File: config.mk
export PLATFORM = asap7
export DESIGN_NAME = prbs_word_gen
export DESIGN_NICKNAME = d
export VERILOG_FILES = /design/src/rtl/prbs_word_gen.sv
export SDC_FILE = /design/constraint.sdc
export NUM_CORES = 1
export LEC_CHECK = 0
export BUFFER_PORTS_ARGS = -buffer_cell BUFx2_ASAP7_75t_R
export CAP_MARGIN = 0
export CORE_UTILIZATION = 23
export CORNER = BC
export DETAILED_ROUTE_END_ITERATION = 7
export PLACE_DENSITY_LB_ADDON = 0.12
export SETUP_SLACK_MARGIN = 5.0
export SYNTH_ARGS = -nofsm -noshare
export SYNTH_HDL_FRONTEND = slang
export SYNTH_SLANG_ARGS = --single-unit
export TNS_END_PERCENT = 50
File: constraint.sdc
# times in ps, capacitances in fF
create_clock -name clk -period 340 [get_ports clk]
set_input_delay 34 -clock clk [delete_from_list [all_inputs] [get_ports clk]]
set_output_delay 34 -clock clk [all_outputs]
set_load 0.5 [all_outputs]
File: src/rtl/prbs_word_gen.sv
// PRBS-15 (x^15+x^14+1) pattern source that packs 16 LFSR steps per word and
// offers the words over a valid/ready handshake, with single-bit error injection.
module prbs_word_gen #(
  parameter logic [14:0] SEED      = 15'h7FFF,
  parameter int unsigned NUM_WORDS = 1024
) (
  input  logic        clk,
  input  logic        reset,
  input  logic        start,
  input  logic        abort,
  input  logic        inject_err,
  input  logic        ready_in,
  output logic [15:0] data_out,
  output logic        valid_out,
  output logic        busy,
  output logic        done,
  output logic [31:0] word_count,
  output logic [15:0] injected_count
);

  typedef enum logic [1:0] {
    ST_IDLE = 2'd0,
    ST_RUN  = 2'd1,
    ST_DONE = 2'd2
  } state_t;

  localparam logic [31:0] LAST_COUNT = 32'(NUM_WORDS);

  // Returns {word, lfsr advanced 16 steps}; the first generated bit lands in word[15].
  function automatic logic [30:0] prbs_step16(input logic [14:0] s_in);
    logic [14:0] s;
    logic [15:0] w;
    logic        nb;
    s = s_in;
    w = 16'h0000;
    for (int i = 0; i < 16; i++) begin
      nb = s[14] ^ s[13];
      w  = {w[14:0], nb};
      s  = {s[13:0], nb};
    end
    return {w, s};
  endfunction

  state_t      state_q, state_d;
  logic [14:0] lfsr_q, lfsr_d;
  logic [15:0] data_q, data_d;
  logic        valid_q, valid_d;
  logic [31:0] word_cnt_q, word_cnt_d;
  logic [15:0] inj_cnt_q, inj_cnt_d;
  logic        err_pend_q, err_pend_d;
  // cur_err_q marks that the word currently on data_out carries an injected flip
  logic        cur_err_q, cur_err_d;

  logic [30:0] seed_step_s;
  logic [30:0] run_step_s;
  logic        xfer_s;
  logic [31:0] cnt_inc_s;

  assign seed_step_s = prbs_step16(SEED);
  assign run_step_s  = prbs_step16(lfsr_q);
  assign xfer_s      = valid_q & ready_in;
  assign cnt_inc_s   = word_cnt_q + 32'd1;

  // Next-state logic for the run controller, word generator and counters.
  always_comb begin
    state_d    = state_q;
    lfsr_d     = lfsr_q;
    data_d     = data_q;
    valid_d    = valid_q;
    word_cnt_d = word_cnt_q;
    inj_cnt_d  = inj_cnt_q;
    err_pend_d = err_pend_q;
    cur_err_d  = cur_err_q;

    case (state_q)
      ST_IDLE, ST_DONE: begin
        if (start) begin
          state_d    = ST_RUN;
          data_d     = seed_step_s[30:15];
          lfsr_d     = seed_step_s[14:0];
          valid_d    = 1'b1;
          word_cnt_d = 32'd0;
          inj_cnt_d  = 16'd0;
          err_pend_d = inject_err;
          cur_err_d  = 1'b0;
        end else begin
          valid_d    = 1'b0;
          err_pend_d = 1'b0;
          cur_err_d  = 1'b0;
        end
      end

      ST_RUN: begin
        if (xfer_s) begin
          word_cnt_d = cnt_inc_s;
          if (cur_err_q && (inj_cnt_q != 16'hFFFF)) begin
            inj_cnt_d = inj_cnt_q + 16'd1;
          end else begin
            inj_cnt_d = inj_cnt_q;
          end
        end else begin
          word_cnt_d = word_cnt_q;
          inj_cnt_d  = inj_cnt_q;
        end

        // Abort outranks run completion so an aborted run never reports done.
        if (abort) begin
          state_d    = ST_IDLE;
          valid_d    = 1'b0;
          err_pend_d = 1'b0;
          cur_err_d  = 1'b0;
        end else if (xfer_s && (cnt_inc_s == LAST_COUNT)) begin
          state_d    = ST_DONE;
          valid_d    = 1'b0;
          err_pend_d = 1'b0;
          cur_err_d  = 1'b0;
        end else if (xfer_s) begin
          data_d     = run_step_s[30:15] ^ {15'd0, err_pend_q};
          lfsr_d     = run_step_s[14:0];
          cur_err_d  = err_pend_q;
          err_pend_d = inject_err;
        end else begin
          err_pend_d = err_pend_q | inject_err;
        end
      end

      default: begin
        state_d    = ST_IDLE;
        valid_d    = 1'b0;
        err_pend_d = 1'b0;
        cur_err_d  = 1'b0;
      end
    endcase
  end

  // State and datapath registers with asynchronous active-low reset.
  always_ff @(posedge clk or negedge reset) begin
    if (!reset) begin
      state_q    <= ST_IDLE;
      lfsr_q     <= SEED;
      data_q     <= 16'h0000;
      valid_q    <= 1'b0;
      word_cnt_q <= 32'd0;
      inj_cnt_q  <= 16'd0;
      err_pend_q <= 1'b0;
      cur_err_q  <= 1'b0;
    end else begin
      state_q    <= state_d;
      lfsr_q     <= lfsr_d;
      data_q     <= data_d;
      valid_q    <= valid_d;
      word_cnt_q <= word_cnt_d;
      inj_cnt_q  <= inj_cnt_d;
      err_pend_q <= err_pend_d;
      cur_err_q  <= cur_err_d;
    end
  end

  assign data_out       = data_q;
  assign valid_out      = valid_q;
  assign busy           = (state_q == ST_RUN);
  assign done           = (state_q == ST_DONE);
  assign word_count     = word_cnt_q;
  assign injected_count = inj_cnt_q;

endmodule

==> qor.yml, run 1 <==
run_status:
  status: "complete, no violations"
floorplanning:
  io_pins: 73
  coreArea_um2: 338
  fp.dieW_um: 20.5
  die_area_um2: 419
  fp-row-count: 68
  start_util_pct: 23.2
  die_h_um: 20.5
timing:
  finalSetupViolCount: 0
  tightest_slew_ps: 213
  fin_skew_ps: 3.63
  fmax_ghz: 3.05
  drv_slew: 0
  hold_slack_ps: 7.92
  rsz0062_at_grt: "no"
  finalCritPeriodShare_pct: 96.5
  setup_ws_ps: 12.0
  hold_viol_final: 0
  period_minus_slack_ps: 328
  tns_ps: 0
  slew-limit-headroom_pct: 33.4
yosys:
  synthFlopType: "DFFASRHQNx1"
  synth.distinct_cells: 47
  synthCells: 552
  synth.area.top_cells: "DFFASRHQNx1 41%, OAI22x1 5.2%, AO21x1 4.9%"
  synth_top_area_share_pct: 40.6
  synth_seq_area_share_pct: 40.6
  netlist_area_um2: 78.4
  yosys.area.top_type: "DFFASRHQNx1"
  ys_ff_latch: 84
  ys_warn_count: 1
  synth-async-reset-ratio_pct: 100
  postSynthAreaPerCell_um2: 0.142
placement:
  dp_slack_ps: 12.1
  portBuffers: 72
  hpwl_mm: 1.57
  dp_cells: 858
  placed_area_um2: 91.9
  gp_congestion: 0.566
finish:
  finalInstanceArea_um2: 94.1
  instances_no_fill: 878
  diodes: 0
  layout-drive-gt1-share_pct: 33.0
  n_fill_cell: 1586
  layout.nets: 744
  final_cell_mix: "84 x DFFASRHQNx1, 84 x TIEHIx1, 77 x INVx1"
  areaGrowthSynthToFinish_pct: 20.0
clock_tree:
  cts_root_buf: "BUFx4"
  clk_latency_ps: 50
  clkTransAtPathRegs_ps: 21
  tritoncts: "done"
  numCtsBuffers: 9
  clockBufferDepth: 2
  cts_sinks: 84
  htreeDepth: 3
route:
  wl_per_cell_um: 2.36
  num_vias: 6062
  drt_wl_total_mm: 2.08
  drtAntennaViolNets: 0
  dr_wl_m4_um: 136
  drtIter0Drc: 175
  viasPerCell: 6.90
  dr_wl_m3_mm: 1.03
  first_pass_iters: 4
  m2_length_um: 863
  drc: 0
worst_setup_path:
  critPathMaxFanout: 11
  cp_data_required_time_ps: 375
  worst_setup_path_start_kind: "flip-flop"
  critPathKind: "flip-flop to flip-flop"
  cp_data_arrival_time_ps: 363
  reg2reg_slack_ps: 12
  cp-end-kind: "flip-flop"
global_route:
  grt_pass1_vias: 5549
  track_usage_pct: 6.09
  grt_first_pass_wirelength_mm: 3.15
  grt_overflow_total: 0
  grt_max_degree: 56
power:
  cellPowerDensity_mw_per_mm2: 7170
  leakage_nw: 50.5
  vdd_drop_max_mv: 2.23
job:
  drv_cap: 0
min_path:
  hp-class: "primary input to flip-flop"
==> Yosys cell counts, types with 2 or more instances <==
cell type and number:
DFFASRHQNx1 84, INVx1 77, AO21x1 44, OR3x1 29, OAI22x1 28, OAI21x1 25
NAND2x1 23, OA21x2 23, OR4x1 23, OR2x2 22, NOR2x1 19, XNOR2x2 17
AND3x1 16, AND2x2 14, BUFx2 14, AO32x1 12, AOI21x1 10, OR5x1 7
BUFx6f 6, AND4x1 4, AND5x1 4, AO22x1 4, BUFx12f 4, OR3x2 4
AO31x2 3, AOI22x1 3, OR4x2 3, AND4x2 2, AND5x2 2, AO21x2 2
AO222x2 2, BUFx3 2, BUFx4f 2, NOR3x1 2, OA211x2 2, OA22x2 2
XOR2x2 2
==> repair_timing <==
action                     CTS  global route
gates resized for setup      0             3
hold buffers                 2             0
setup endpoints to repair    0            31
setup buffers                0             3
hold endpoints to repair     3             0
==> layout make-up <==
cell class                 instances  area [um2]  area share (%)
multi-input combinational        361        39.7            42.2
sequential                        84        31.8            33.9
timing repair buffer             120        9.65            10.3
tap                              136        3.97            4.22
tie                               84        3.67            3.91
inverter                          78        3.46            3.67
clock buffer                      13        1.53            1.63
clock inverter                     2       0.204           0.217
==> critical path, cell delays in order, from the launching register on <==
cell and delay [ps]:
DFFASRHQNx1 45, OR5x2 51, OR3x2 36, OR4x2 40
AOI22x1 15, AND5x1 33, AND5x2 36, NOR2x2 15
BUFx6f 20, OAI22x1 12
==> through the flow <==
stage	utilization, %	power (mW)
6_report	27.8	0.675
5_1_grt	27.8	0.706
4_1_cts	27.7	0.686
3_5_place_dp	27.2	0.431
3_3_place_gp	27.2	0.431
2_1_floorplan	-	0.389
==> final timing paths <==
| path | from | end | depth (start not counted) |
|---|---|---|---|
| min in group asynchronous | reset | data_out[7] | 1 |
| max in group asynchronous | reset | word_count[26] | 2 |
| hold / removal | ready_in | cur_err_q | 3 |
| hold reg to reg | data_out[9] | data_out[9] | 1 |
| setup / recovery | word_count[3] | lfsr_q[8] | 9 |
| setup reg to reg | word_count[3] | lfsr_q[8] | 9 |
==> cells by family after synthesis <==
family / Yosys count / share of synthesized area [%]
AND/OR/NAND/NOR: 179 / 22.4
AO/OA/AOI/OAI: 162 / 24.1
buffers and inverters: 106 / 8.69
flip-flops: 84 / 40.6
XOR/XNOR: 20 / 4.11
other: 1 / 0.0558
==> layer usage <==
| layer | up-vias | GRT usage (%) | share of wire (%) |
|---|---|---|---|
| M1 | 2234 | - | - |
| M4 | 49 | 1.77 | 6.6 |
| M5 | 0 | 1.28 | 2.1 |
| M7 | - | 0 | 0 |
| M6 | 0 | 0 | 0 |
| M2 | 3487 | 14.2 | 42 |
| M3 | 292 | 12.4 | 50 |
==> flip-flops by register name, indices dropped and copies added (netlist names) <==
signal	cells
state_q	2
cur_err_q	1
valid_out	1
word_count	32
data_out	16
injected_count	16
lfsr_q	15
err_pend_q	1
==> where the power goes <==
part	total, mW	switching, mW	internal, mW
Clock	0.251	0.136	0.115
Combinational	0.162	0.0906	0.0718
Sequential	0.261	0.0199	0.241
Total	0.675	0.247	0.428
No activity file was read; power rests on OpenSTA's default activity.
==> run 2, diff against run 1 <==
--- a/config.mk
+++ b/config.mk
@@ -7,6 +7,7 @@
 export LEC_CHECK = 0
 export BUFFER_PORTS_ARGS = -buffer_cell BUFx2_ASAP7_75t_R
 export CAP_MARGIN = 0
+export CORE_ASPECT_RATIO = 0.9
 export CORE_UTILIZATION = 23
 export CORNER = BC
 export DETAILED_ROUTE_END_ITERATION = 7
==> run 2 against run 1 <==
  * Total power fell by 1.1%
  * Sequential power barely moved
  * Via count rose by 1.7%
  * Critical path depth rose by 1
  * First-iteration DRC count fell by 38%
  * Clock-buffer cell count fell by 2
  * Critical path type unchanged
==> qor.yml, run 2 (synthesis results as in run 1) <==
run_status:
  status: "complete, no violations"
global_route:
  grt_first_pass_wirelength_mm: 3.17  # +0.57%
  grt_overflow_total: 0  # unchanged
  grt_max_degree: 52  # -7.1%
  track_usage_pct: 6.04  # -0.055 points
  grt_pass1_vias: 5676  # +2.3%
worst_setup_path:
  reg2reg_slack_ps: 12  # about the same
  critPathKind: "flip-flop to flip-flop"
  cp-end-kind: "flip-flop"
  cp_data_arrival_time_ps: 363  # about the same
  cp-startpoint: "word_count[4]"
  cp_data_required_time_ps: 376  # about the same
  worst_setup_path_start_kind: "flip-flop"
  critPathMaxFanout: 12  # +1
  r2r_start: "word_count[4]"
finish:
  n_fill_cell: 1616  # +1.9%
  largest_register_ffs: 32  # unchanged
  layout-drive-gt1-share_pct: 33.3  # +0.27 points
  areaGrowthSynthToFinish_pct: 20.1
  register_area_um2: 31.8  # unchanged
  diodes: 0  # unchanged
  final_cell_mix: "84 x DFFASRHQNx1, 84 x TIEHIx1, 77 x INVx1"
  layout.nets: 750  # +0.81%
  multiInputGateArea_um2: 39.7  # about the same
timing:
  tightest_slew_ps: 219  # +5.77 ps
  drv_slew: 0  # unchanged
  finalCritPeriodShare_pct: 96.3  # -0.14 points
  tns_ps: 0  # unchanged
  fmax_ghz: 3.05  # +0.14%
  rsz0062_at_grt: "no"
  fin_skew_ps: 3.90  # +0.263 ps
  setup_ws_ps: 12.5  # +0.471 ps
  slew-limit-headroom_pct: 31.6  # -1.8 points
  finalSetupViolCount: 0  # unchanged
  hold_viol_final: 0  # unchanged
  period_minus_slack_ps: 328  # -0.471 ps
power:
  vdd_drop_max_mv: 2.13  # -4.8%
  cellPowerDensity_mw_per_mm2: 7090  # -1.2%
  leakage_nw: 51.3  # +1.5%
clock_tree:
  clk_latency_ps: 50  # about the same
  clkTransAtPathRegs_ps: 21  # about the same
  tritoncts: "done"
  numCtsBuffers: 9  # unchanged
  htreeDepth: 3  # unchanged
  cts_root_buf: "BUFx4"
  cts_sinks: 84  # unchanged
  clockBufferDepth: 2  # unchanged
route:
  num_vias: 6163  # +1.7%
  drtIter0Drc: 108  # -38%
  drtAntennaViolNets: 0  # unchanged
  drc: 0  # unchanged
  drt_wl_total_mm: 2.08  # about the same
  wl_per_cell_um: 2.37  # +0.18%
  first_pass_iters: 3  # -1
  viasPerCell: 7.04  # +1.9%
floorplanning:
  start_util_pct: 23.4  # +0.21 points
  io_pins: 73  # unchanged
  die_h_um: 19.5  # -4.6%
  fp-row-count: 64  # -5.9%
  fp.dieW_um: 21.5  # +4.9%
  coreArea_um2: 335  # -0.91%
  die_area_um2: 419  # about the same
placement:
  portBuffers: 72  # unchanged
  dp_slack_ps: 10.3  # -1.76 ps
  hpwl_mm: 1.57  # about the same
  gp_congestion: 0.578  # +2.0%
min_path:
  hp-start: "ready_in"
  hp-class: "primary input to flip-flop"
job:
  drv_cap: 0  # unchanged
-- run 2: cell count changes in the layout (fill, tap and decap cells not counted) --
cell	before	now
BUFx12	2	1
OR3x1	27	28
INVx3	0	1
OR5x2	2	1
OR5x1	6	7
BUFx6f	4	2
BUFx2	76	74
OR3x2	6	5
INVx5	2	3
BUFx8	0	1
BUFx3	42	50
-- run 2: metal layers --
metal | routed length [um] | vias to the layer above | global-route usage [%] | part of all wire [%]
M7 | 0 | - | 0 | 0
M6 | 0 | 0 | 0 | 0
M5 | 70 | 2 | 1.70 | 3.4
M4 | 139 | 63 | 1.87 | 6.7
M3 | 1000 | 317 | 12.0 | 48
M2 | 862 | 3535 | 13.9 | 42
M1 | - | 2246 | - | -
-- run 2: power by group --
group	switching (mW)	internal, mW
registers	0.0196	0.241
clock network	0.141	0.105
logic	0.0906	0.0702
total	0.251	0.416
-- run 2: per-stage QoR --
stage	cells	util (%)	area, um2	power (mW)	hold slack, ps
after floorplan	635	-	82.0	0.389	8.21
after global placement	852	27.4	91.7	0.428	38.8
after detailed placement	852	27.4	91.7	0.429	39.2
after CTS	869	27.9	93.5	0.677	3.37
after global routing	876	28.1	94.2	0.697	1.51
final	876	28.1	94.2	0.667	5.59
-- run 2: area by class of cell --
type	count	area share (%)
Clock buffer	11	1.41
Clock inverter	4	0.403
Inverter	78	3.67
Multi-Input combinational cell	361	42.2
Sequential cell	84	33.8
Tap cell	128	3.96
Tie cell	84	3.90
Timing Repair Buffer	126	10.7
-- run 2: critical path: stages, from the launching register on --
cell	delay, ps
DFFASRHQNx1	45
OR5x2	47
BUFx3	22
OR4x1	40
AND3x1	19
AO21x1	17
AND5x1	19
AND5x2	18
OR3x2	33
BUFx3	30
OAI22x1	16
-- run 2: final timing paths --
path	cells after the start	to
hold reg to reg	1	data_out[12]
setup reg to reg	10	lfsr_q[7]
min in group asynchronous	1	data_out[7]
hold / removal	3	cur_err_q
setup / recovery	10	lfsr_q[7]
max in group asynchronous	2	word_count[26]
-- run 2: timing repair --
action                                  in CTS  in global routing
hold buffers                                 2                  0
setup buffers                                0                  7
endpoints found under the setup margin       0                 30
resized for setup                            0                  1
hold endpoints to repair                     3                  0
==> run 3, diff against run 2 <==
--- a/config.mk
+++ b/config.mk
@@ -10,6 +10,7 @@
 export CORE_ASPECT_RATIO = 0.9
 export CORE_UTILIZATION = 23
 export CORNER = BC
+export CTS_BUF_LIST = BUFx16f_ASAP7_75t_R
 export DETAILED_ROUTE_END_ITERATION = 7
 export PLACE_DENSITY_LB_ADDON = 0.12
 export SETUP_SLACK_MARGIN = 5.0
==> run 3 against run 2 <==
  * First-iteration DRC count is 20% lower
  * Routed wire length is the same
  * Critical path depth is the same
  * Design area is 1.4% higher
  * Final cell count shrank 0.46%
  * Flip-flop and latch count stayed put
  * Clock power grew 71%
  * Combinational power about the same
  * Register-to-register slack better by 3 ps
==> qor.yml, run 3 (synthesis results as in run 1) <==
timing:
  slew-limit-headroom_pct: 34.1  # +2.5 points
  finalCritPeriodShare_pct: 95.4  # -0.94 points
  drv_slew: 0  # unchanged
  finalSetupViolCount: 0  # unchanged
  setup_ws_ps: 15.7  # +3.18 ps
  period_minus_slack_ps: 324  # -3.18 ps
  hold_viol_final: 0  # unchanged
  fmax_ghz: 3.08  # +0.98%
  rsz0062_at_grt: "no"
  fin_skew_ps: 3.62  # -0.274 ps
  tns_ps: 0  # unchanged
  hold_slack_ps: 9.55  # +3.96 ps
  tightest_slew_ps: 211  # -7.95 ps
clock_tree:
  tritoncts: "done"
  cts_root_buf: "BUFx16f"
  cts_sinks: 84  # unchanged
  numCtsBuffers: 9  # unchanged
  clk_latency_ps: 39  # -11 ps
  clkTransAtPathRegs_ps: 10  # -11 ps
  clockBufferDepth: 2  # unchanged
  htreeDepth: 3  # unchanged
global_route:
  grt_first_pass_wirelength_mm: 3.17  # about the same
  grt_pass1_vias: 5652  # -0.42%
  grt_max_degree: 52  # unchanged
  grt_overflow_total: 0  # unchanged
  track_usage_pct: 6.05  # +0.011 points
route:
  wl_per_cell_um: 2.38  # +0.46%
  drtIter0Drc: 86  # -20%
  first_pass_iters: 4  # +1
  drtAntennaViolNets: 0  # unchanged
  drt_wl_total_mm: 2.08  # unchanged
  num_vias: 6154  # -0.15%
  drc: 0  # unchanged
  viasPerCell: 7.06  # +0.31%
floorplanning:
  start_util_pct: 23.4  # unchanged
  coreArea_um2: 335  # unchanged
  fp-row-count: 64  # unchanged
  die_h_um: 19.5  # unchanged
  die_area_um2: 419  # unchanged
  io_pins: 73  # unchanged
  fp.dieW_um: 21.5  # unchanged
power:
  swShare_pct: 33.2  # -4.4 points
  cellPowerDensity_mw_per_mm2: 8810  # +24%
  power_switching_uw: 279  # +11%
  finalPower_uw: 842  # +26%
  pwr-share-clk_pct: 49.9  # +13 points
  comb_power_share_pct: 18.8  # -5.3 points
  internal_power_uw: 563  # +35%
  leakage_nw: 52.9  # +3.1%
  pwr-share-seq_pct: 31.3  # -7.8 points
  vdd_drop_max_mv: 3.83  # +80%
worst_setup_path:
  cp_data_arrival_time_ps: 347  # -16 ps
  cp_data_required_time_ps: 363  # -13 ps
  critPathMaxFanout: 12  # unchanged
  reg2reg_slack_ps: 16  # +3 ps
  reg2reg_to: "lfsr_q[7]"
  cp-end-kind: "flip-flop"
  worst-r2r-cell-count: 10  # unchanged
  worst_setup_path_start_kind: "flip-flop"
  critPathKind: "flip-flop to flip-flop"
  r2r_start: "word_count[4]"
finish:
  layout.nets: 746  # -0.53%
  largest_register_ffs: 32  # unchanged
  finalInstanceArea_um2: 95.5  # +1.4%
  multiInputGateArea_um2: 39.7  # unchanged
  diodes: 0  # unchanged
  areaGrowthSynthToFinish_pct: 21.9
  final_cell_mix: "84 x DFFASRHQNx1, 84 x TIEHIx1, 77 x INVx1"
  n_fill_cell: 1613  # -0.19%
  layout-drive-gt1-share_pct: 32.9  # -0.36 points
  register_area_um2: 31.8  # unchanged
placement:
  placed_area_um2: 91.7  # unchanged
  gp_congestion: 0.578  # unchanged
  hpwl_mm: 1.57  # unchanged
  dp_slack_ps: 10.3  # unchanged
  portBuffers: 72  # unchanged
min_path:
  holdPathEnd: "err_pend_q"
  hp-class: "primary input to flip-flop"
  hold_depth: 2  # -1
  hp-start: "inject_err"
job:
  drv_cap: 0  # unchanged
run_status:
  status: "complete, no violations"
[run 3: worst max-delay path: stages, from the launching register on]
cell         delay (ps)
DFFASRHQNx1          41
OR5x2                47
BUFx3                22
OR4x1                39
AND3x1               18
AO21x1               17
AND5x1               19
AND5x2               18
OR3x2                33
BUFx3                30
OAI22x1              16
[run 3: per-stage QoR]
step | utilization [%] | instances
after floorplan | - | 635
after global placement | 27.4 | 852
after detailed placement | 27.4 | 852
after CTS | 28.4 | 867
after global routing | 28.5 | 872
final | 28.5 | 872
[run 3: layer usage]
metal / up-vias / global-route usage, % / wire length (um)
M6: 0 / 0 / 0
M3: 320 / 12.0 / 1010
M7: - / 0 / 0
M5: 2 / 1.85 / 73
M1: 2238 / - / -
M2: 3527 / 13.8 / 846
M4: 67 / 1.90 / 147
[run 3: area by class of cell]
class | instances | share of cell area (%)
well taps | 128 | 3.91
repair buffers | 122 | 10.2
clock buffers | 9 | 3.02
flip-flops and latches | 84 | 33.3
tie cells | 84 | 3.85
multi-input cells | 361 | 41.6
inverters | 78 | 3.62
clock inverters | 6 | 0.519
[run 3: worst max path at each step]
stage | startpoint | to | slack (ps) | cells past startpoint
after floorplan | word_count[4] | lfsr_q[10] | 15 | 10
after global placement | word_count[1] | data_out[7] | 15 | 9
after detailed placement | word_count[1] | data_out[10] | 10 | 9
after CTS | word_count[1] | data_out[10] | 8 | 9
after global routing | word_count[4] | data_out[10] | 6 | 11
final | word_count[4] | lfsr_q[7] | 16 | 10
[run 3: timing repair]
action	4_1_cts	5_1_grt
resized for setup	0	1
setup buffers	0	5
setup endpoints to repair	0	30
hold buffers	0	0
[run 3: power by group through the flow]
stage	Clock [mW]	Combinational, mW	Sequential, mW
4_1_cts	0.430	0.161	0.264
2_1_floorplan	0	0.122	0.267
3_5_place_dp	0	0.160	0.268
6_report	0.420	0.158	0.264
5_1_grt	0.438	0.168	0.265
3_3_place_gp	0	0.160	0.268
